**config.mk**
```make
export PLATFORM = ihp-sg13g2
export DESIGN_NAME = buffer_shift_ctrl_flat
export DESIGN_NICKNAME = d
export VERILOG_FILES = /design/src/rtl/buffer_shift_ctrl_if.sv /design/src/rtl/buffer_shift_ctrl.sv /design/src/flat_wrapper.sv
export SDC_FILE = /design/constraint.sdc
export NUM_CORES = 1
export LEC_CHECK = 0
export CAP_MARGIN = 10
export CORE_MARGIN = 17
export CORE_UTILIZATION = 35
export CTS_CLUSTER_DIAMETER = 30
export DETAILED_ROUTE_END_ITERATION = 10
export DONT_BUFFER_PORTS = 1
export GPL_TIMING_DRIVEN = 0
export SYNTH_ARGS = -nofsm -noshare
export SYNTH_HDL_FRONTEND = slang
export SYNTH_SLANG_ARGS = --single-unit
```
**constraint.sdc**
```tcl
create_clock -name clk -period 2.31 [get_ports clk]
set_clock_uncertainty 0.15 [all_clocks]
set_input_delay 0 -clock clk [delete_from_list [all_inputs] [get_ports clk]]
set_output_delay 0 -clock clk [all_outputs]
set_load 0.02 [all_outputs]
```
**src/rtl/buffer_shift_ctrl_if.sv**
```systemverilog
// Handshake and configuration bundle between the row sequencer and its host/downstream logic.
interface buffer_shift_ctrl_if #(
    parameter int unsigned X_MAC      = 4,
    parameter int unsigned MUXCONTROL = 4,
    parameter int unsigned ADDR_W     = 10
);
    logic                    start;
    logic                    pad;
    logic [7:0]              num_words;
    logic [ADDR_W-1:0]       base_addr;
    logic [X_MAC*2-1:0]      buffermux_cfg;
    logic [X_MAC-1:0]        iszero_cfg;
    logic                    stall;
    logic                    busy;
    logic                    done;
    logic                    rd_en;
    logic [ADDR_W-1:0]       rd_addr;
    logic [MUXCONTROL-1:0]   control;
    logic [X_MAC*2-1:0]      buffermux;
    logic [X_MAC-1:0]        iszero;

    // Host side: issues requests and configuration, observes status.
    modport master (
        output start, pad, num_words, base_addr, buffermux_cfg, iszero_cfg, stall,
        input  busy, done, rd_en, rd_addr, control, buffermux, iszero
    );

    // Sequencer side.
    modport slave (
        input  start, pad, num_words, base_addr, buffermux_cfg, iszero_cfg, stall,
        output busy, done, rd_en, rd_addr, control, buffermux, iszero
    );
endinterface

```
**src/rtl/buffer_shift_ctrl.sv**
```systemverilog
// Row sequencer: reads each word of a row from buffer memory and, one cycle later,
// issues the matching shift-register op code; padded rows append two end codes.
module buffer_shift_ctrl #(
    parameter int unsigned X_MAC      = 4,
    parameter int unsigned MUXCONTROL = 4,
    parameter int unsigned ADDR_W     = 10
) (
    input  logic               clk,
    input  logic               rst,
    buffer_shift_ctrl_if.slave bus
);

    localparam logic [MUXCONTROL-1:0] CodePadInit1  = MUXCONTROL'(0);
    localparam logic [MUXCONTROL-1:0] CodePadUinit1 = MUXCONTROL'(2);
    localparam logic [MUXCONTROL-1:0] CodePadUinit2 = MUXCONTROL'(3);
    localparam logic [MUXCONTROL-1:0] CodeUpadInit1 = MUXCONTROL'(4);
    localparam logic [MUXCONTROL-1:0] CodeUpadUinit1 = MUXCONTROL'(6);
    localparam logic [MUXCONTROL-1:0] CodeUpadUinit2 = MUXCONTROL'(7);
    localparam logic [MUXCONTROL-1:0] CodePadEnd3   = MUXCONTROL'(8);
    localparam logic [MUXCONTROL-1:0] CodePadEnd4   = MUXCONTROL'(9);
    localparam logic [MUXCONTROL-1:0] CodeHold      = MUXCONTROL'(15);

    typedef enum logic [2:0] {StIdle, StRun, StEnd3, StEnd4, StFin} state_e;

    state_e state_q, state_d;

    // rd_cnt: next word to read; code_cnt: next word whose code is due.
    logic [7:0]            rd_cnt_q, rd_cnt_d;
    logic [7:0]            code_cnt_q, code_cnt_d;
    logic [7:0]            num_q, num_d;
    logic                  pad_q, pad_d;
    logic [ADDR_W-1:0]     base_q, base_d;
    logic                  busy_q, busy_d;
    logic                  done_q, done_d;
    logic                  rd_en_q, rd_en_d;
    logic [ADDR_W-1:0]     rd_addr_q, rd_addr_d;
    logic [MUXCONTROL-1:0] control_q, control_d;
    logic [X_MAC*2-1:0]    buffermux_q, buffermux_d;
    logic [X_MAC-1:0]      iszero_q, iszero_d;

    function automatic logic [MUXCONTROL-1:0] word_code(input logic [7:0] k, input logic pad);
        logic [MUXCONTROL-1:0] c;
        if (k == 8'd0) begin
            c = pad ? CodePadInit1 : CodeUpadInit1;
        end else if (k[0]) begin
            c = pad ? CodePadUinit1 : CodeUpadUinit1;
        end else begin
            c = pad ? CodePadUinit2 : CodeUpadUinit2;
        end
        return c;
    endfunction

    // State register.
    always_ff @(posedge clk) begin
        if (rst) begin
            state_q <= StIdle;
        end else begin
            state_q <= state_d;
        end
    end

    // Next-state logic; stall freezes every state except IDLE and FIN.
    always_comb begin
        state_d = state_q;
        unique case (state_q)
            StIdle: begin
                if (bus.start) begin
                    state_d = (bus.num_words == 8'd0) ? StFin : StRun;
                end
            end
            StRun: begin
                if (!bus.stall && (code_cnt_q == num_q)) begin
                    state_d = pad_q ? StEnd3 : StFin;
                end
            end
            StEnd3: begin
                if (!bus.stall) begin
                    state_d = StEnd4;
                end
            end
            StEnd4: begin
                if (!bus.stall) begin
                    state_d = StFin;
                end
            end
            StFin: state_d = StIdle;
            default: state_d = StIdle;
        endcase
    end

    // Output and datapath next values; outputs are registered so each code trails its read.
    always_comb begin
        rd_cnt_d    = rd_cnt_q;
        code_cnt_d  = code_cnt_q;
        num_d       = num_q;
        pad_d       = pad_q;
        base_d      = base_q;
        rd_addr_d   = rd_addr_q;
        buffermux_d = buffermux_q;
        iszero_d    = iszero_q;
        rd_en_d     = 1'b0;
        control_d   = CodeHold;
        busy_d      = (state_d != StIdle);
        done_d      = (state_d == StFin) && (state_q != StFin);
        unique case (state_q)
            StIdle: begin
                if (bus.start) begin
                    num_d       = bus.num_words;
                    pad_d       = bus.pad;
                    base_d      = bus.base_addr;
                    buffermux_d = bus.buffermux_cfg;
                    iszero_d    = bus.iszero_cfg;
                    rd_cnt_d    = 8'd0;
                    code_cnt_d  = 8'd0;
                    if (bus.num_words != 8'd0) begin
                        rd_en_d   = 1'b1;
                        rd_addr_d = bus.base_addr;
                        rd_cnt_d  = 8'd1;
                    end
                end
            end
            StRun: begin
                if (!bus.stall) begin
                    if (rd_cnt_q < num_q) begin
                        rd_en_d   = 1'b1;
                        rd_addr_d = base_q + ADDR_W'(rd_cnt_q);
                        rd_cnt_d  = rd_cnt_q + 8'd1;
                    end
                    if (code_cnt_q < rd_cnt_q) begin
                        control_d  = word_code(code_cnt_q, pad_q);
                        code_cnt_d = code_cnt_q + 8'd1;
                    end else if (pad_q) begin
                        control_d = CodePadEnd3;
                    end
                end
            end
            StEnd3: begin
                if (!bus.stall) begin
                    control_d = CodePadEnd4;
                end
            end
            StEnd4, StFin: begin
            end
            default: begin
            end
        endcase
    end

    // Datapath and output registers.
    always_ff @(posedge clk) begin
        if (rst) begin
            rd_cnt_q    <= '0;
            code_cnt_q  <= '0;
            num_q       <= '0;
            pad_q       <= 1'b0;
            base_q      <= '0;
            busy_q      <= 1'b0;
            done_q      <= 1'b0;
            rd_en_q     <= 1'b0;
            rd_addr_q   <= '0;
            control_q   <= CodeHold;
            buffermux_q <= '0;
            iszero_q    <= '0;
        end else begin
            rd_cnt_q    <= rd_cnt_d;
            code_cnt_q  <= code_cnt_d;
            num_q       <= num_d;
            pad_q       <= pad_d;
            base_q      <= base_d;
            busy_q      <= busy_d;
            done_q      <= done_d;
            rd_en_q     <= rd_en_d;
            rd_addr_q   <= rd_addr_d;
            control_q   <= control_d;
            buffermux_q <= buffermux_d;
            iszero_q    <= iszero_d;
        end
    end

    assign bus.busy      = busy_q;
    assign bus.done      = done_q;
    assign bus.rd_en     = rd_en_q;
    assign bus.rd_addr   = rd_addr_q;
    assign bus.control   = control_q;
    assign bus.buffermux = buffermux_q;
    assign bus.iszero    = iszero_q;

endmodule
```
**src/flat_wrapper.sv**
```systemverilog
// flat-port wrapper written by rule: the top's interface ports become plain ports
module buffer_shift_ctrl_flat 
#(
    parameter int unsigned X_MAC      = 4,
    parameter int unsigned MUXCONTROL = 4,
    parameter int unsigned ADDR_W     = 10
)
  (clk, rst, bus_start, bus_pad, bus_num_words, bus_base_addr, bus_buffermux_cfg, bus_iszero_cfg, bus_stall, bus_busy, bus_done, bus_rd_en, bus_rd_addr, bus_control, bus_buffermux, bus_iszero);
  buffer_shift_ctrl_if #(.X_MAC(X_MAC), .MUXCONTROL(MUXCONTROL), .ADDR_W(ADDR_W)) bus_i ();
  input  logic clk;
  input  logic rst;
  input wire logic [$bits(bus_i.start)-1:0] bus_start;
  input wire logic [$bits(bus_i.pad)-1:0] bus_pad;
  input wire logic [$bits(bus_i.num_words)-1:0] bus_num_words;
  input wire logic [$bits(bus_i.base_addr)-1:0] bus_base_addr;
  input wire logic [$bits(bus_i.buffermux_cfg)-1:0] bus_buffermux_cfg;
  input wire logic [$bits(bus_i.iszero_cfg)-1:0] bus_iszero_cfg;
  input wire logic [$bits(bus_i.stall)-1:0] bus_stall;
  output wire logic [$bits(bus_i.busy)-1:0] bus_busy;
  output wire logic [$bits(bus_i.done)-1:0] bus_done;
  output wire logic [$bits(bus_i.rd_en)-1:0] bus_rd_en;
  output wire logic [$bits(bus_i.rd_addr)-1:0] bus_rd_addr;
  output wire logic [$bits(bus_i.control)-1:0] bus_control;
  output wire logic [$bits(bus_i.buffermux)-1:0] bus_buffermux;
  output wire logic [$bits(bus_i.iszero)-1:0] bus_iszero;
  assign bus_i.start = bus_start;
  assign bus_i.pad = bus_pad;
  assign bus_i.num_words = bus_num_words;
  assign bus_i.base_addr = bus_base_addr;
  assign bus_i.buffermux_cfg = bus_buffermux_cfg;
  assign bus_i.iszero_cfg = bus_iszero_cfg;
  assign bus_i.stall = bus_stall;
  assign bus_busy = bus_i.busy;
  assign bus_done = bus_i.done;
  assign bus_rd_en = bus_i.rd_en;
  assign bus_rd_addr = bus_i.rd_addr;
  assign bus_control = bus_i.control;
  assign bus_buffermux = bus_i.buffermux;
  assign bus_iszero = bus_i.iszero;
  buffer_shift_ctrl #(.X_MAC(X_MAC), .MUXCONTROL(MUXCONTROL), .ADDR_W(ADDR_W)) u_core (.clk(clk), .rst(rst), .bus(bus_i));
endmodule
```
==> flow_summary.json <==
{
  "run_status": "finished with violations",
  "violations": "fanout limit",
  "cp-end-kind": "register",
  "drt-wirelength-per-cell_microns": 25.1,
  "cts_tree": "done",
  "slew-limit-headroom_pct": 86.5,
  "dpl_cell_area_sq_um": 7970,
  "wl_metal3_microns": 7370,
  "max-vdd-ir-drop_uv": 19100,
  "route.metal4.wl_microns": 371,
  "p_leak_nw": 732,
  "numPortBuffers": 0,
  "die_area_sq_um": 31900,
  "fin_crit_ns": 2.05,
  "nWellTaps": 0,
  "final_area_sq_um": 9380,
  "place_congestion": 0.526,
  "grt-ovfl-total": 0,
  "yosysSeqAreaShare_pct": 44.2,
  "drc": 0,
  "yosysTopAreaCellShare_pct": 44.2,
  "drive_gt1_share_pct": 7.87,
  "setup_violations": 0,
  "grt_pass1_vias": 3810,
  "dpl.hpwl_microns": 12700,
  "dr.pass1.iters": 4,
  "final_antenna_net_count": 0,
  "drt_iter0_markers": 181,
  "clock-sinks": 66,
  "fp.dieW_microns": 179,
  "antenna_found_initial": 0,
  "ys_seq_elements": 66,
  "crit_required_ns": 2.33,
  "clock-root-buffer": "buf_8",
  "totalWireLength_microns": 16200,
  "syn_inst": 491,
  "maxCapViolCount": 0,
  "syn_area_per_cell_sq_um": 14.9,
  "tightestPinTransition_ns": 0.339,
  "drt-metal2-wl_microns": 8500,
  "synth_cell_types": 38,
  "rsz0062_at_grt": "no",
  "clock_path_buffers": 2,
  "netlist_area_sq_um": 7310,
  "fin_nets": 671,
  "htreeDepth": 4,
  "criticalPathCategory": "register to register",
  "worstSkewPairLatency_ns": 0.29,
  "synth_top_cell_by_area": "dfrbpq_1",
  "ys_warn_count": 1,
  "cts_buffers": 17,
  "cts_resized": 0,
  "fin_setup_tns_ns": 0,
  "cp-start-kind": "register",
  "fmax_mhz": 488,
  "cp.arrival_ns": 2.07,
  "antennaDiodeCount": 0,
  "rows": 37,
  "start_util_pct": 36.3,
  "hold_path.class": "input port to register",
  "grt_max_degree": 17,
  "io_pins": 64,
  "clkTransAtPathRegs_ns": 0.03,
  "vias": 3710,
  "synthTopCellsByCount": "106 x nand2_1, 66 x dfrbpq_1, 58 x a21oi_1, 31 x o21ai_1, 25 x xnor2_1",
  "coreArea_sq_um": 20100,
  "viasPerCell": 5.73,
  "synth_ff_type": "dfrbpq_1",
  "cp_max_fo": 7,
  "drv_fanout": 1,
  "yosysMostFrequentCell": "nand2_1",
  "finalCritPeriodShare_pct": 88.7,
  "area_growth_pct": 28.3,
  "slew_viol_final": 0,
  "grt_pass1_wl_microns": 25700,
  "grt_util_all_layers_pct": 7.15,
  "synth_area_leaders": "dfrbpq_1 44%, nand2_1 11%, a21oi_1 7.2%",
  "finalHoldViolCount": 0,
  "dieHeight_microns": 179,
  "powerDensity_nw_per_um2": 428
}
[per-layer routing]
layer,share of wire [%],track usage (%)
Metal5,0,0
Metal3,45,11.7
Metal2,52,17.5
Metal4,2.3,0
[timing repair]
item                                   in CTS  in global routing
setup buffers                               0                  0
endpoints found under the hold margin      55                  0
hold buffers                               36                  0
[metrics by stage]
stage | setup WS, ns | hold WS [ns] | utilization, % | power [W] | std cells
final | 0.262 | 0.0397 | 46.6 | 0.00401 | 648
after detailed placement | 0.311 | -0.0393 | 39.6 | 0.00248 | 581
after floorplan | 0.798 | -0.0442 | - | 0.00228 | 556
after global routing | 0.107 | 0.0294 | 46.6 | 0.00417 | 648
after global placement | 0.528 | -0.0417 | 38.7 | 0.00243 | 556
after CTS | 0.259 | 0.0154 | 46.6 | 0.00403 | 648
[critical path: stages (launching register included)]
cell and delay (ns):
dfrbpq_1 0.22, buf_4 0.12, nor4_2 0.27, inv_2 0.11
nor2_2 0.15, nand2_1 0.08, dlygate4sd3_1 0.38, a21oi_1 0.06
dlygate4sd3_1 0.38
[sequential cells by signal, summed over array words and instances, names as in the netlist]
register              cells
u_core.base_q            10
u_core.bus.rd_addr       10
u_core.bus.buffermux      8
u_core.code_cnt_q         8
u_core.num_q              8
u_core.rd_cnt_q           8
u_core.bus.control        4
u_core.bus.iszero         4
u_core.state_q            2
u_core.bus.busy           1
u_core.bus.done           1
u_core.bus.rd_en          1
u_core.pad_q              1
[layout by cell type, fill, tap and decap left out, types with 2 or more instances in the layout]
master,instances
nand2_1,106
and2_1,12
or4_1,4
a21o_1,3
tiehi,66
nor2b_1,14
dfrbpq_1,66
or2_1,2
dlygate4sd3_1,36
buf_2,8
a22oi_1,5
nand4_1,5
buf_4,4
nand3_1,8
nand2b_1,19
xnor2_1,25
a221oi_1,10
nor4_1,7
nand3b_1,3
buf_16,18
nor2_2,3
nor2_1,21
a21oi_2,5
or3_1,2
inv_1,32
a21oi_1,58
and3_1,3
nor4_2,2
buf_8,6
buf_1,44
nor3_1,9
o21ai_1,31
xor2_1,5
[power by group]
part	internal, W	switching [W]
Combinational	0.000277	0.000391
Clock	0.00105	0.000436
Sequential	0.00173	0.000123
Total	0.00306	0.000950
[path summary, 6_finish.rpt]
kind	from	end	slack [ns]	depth (start not counted)
worst min-delay path	bus_buffermux_cfg[3]	u_core.bus.buffermux[3]	0.04	3
worst max-delay path	u_core.bus.done	u_core.base_q[1]	0.26	8
worst max register to register	u_core.bus.done	u_core.base_q[1]	0.26	8
worst min register to register	u_core.base_q[9]	u_core.base_q[9]	0.17	2
[cells by family after synthesis]
kind of cell	after synthesis	share of synthesized area [%]
buf+inv	57	7.96
compound gates	112	15.3
flops	66	44.2
simple gates	224	26.2
xor+xnor	30	5.95
other cells	1	0.0992
mux	1	0.248
[area by class of cell]
type	count	area, sq um
Buffer	38	477
Clock buffer	17	749
Sequential cell	66	3230
Tie cell	66	479
Inverter	19	105
Multi-Input combinational cell	367	3490
Fill cell	1188	10800
Clock inverter	14	76.2
Timing Repair Buffer	61	769
Power figures use the tool's default switching activity.
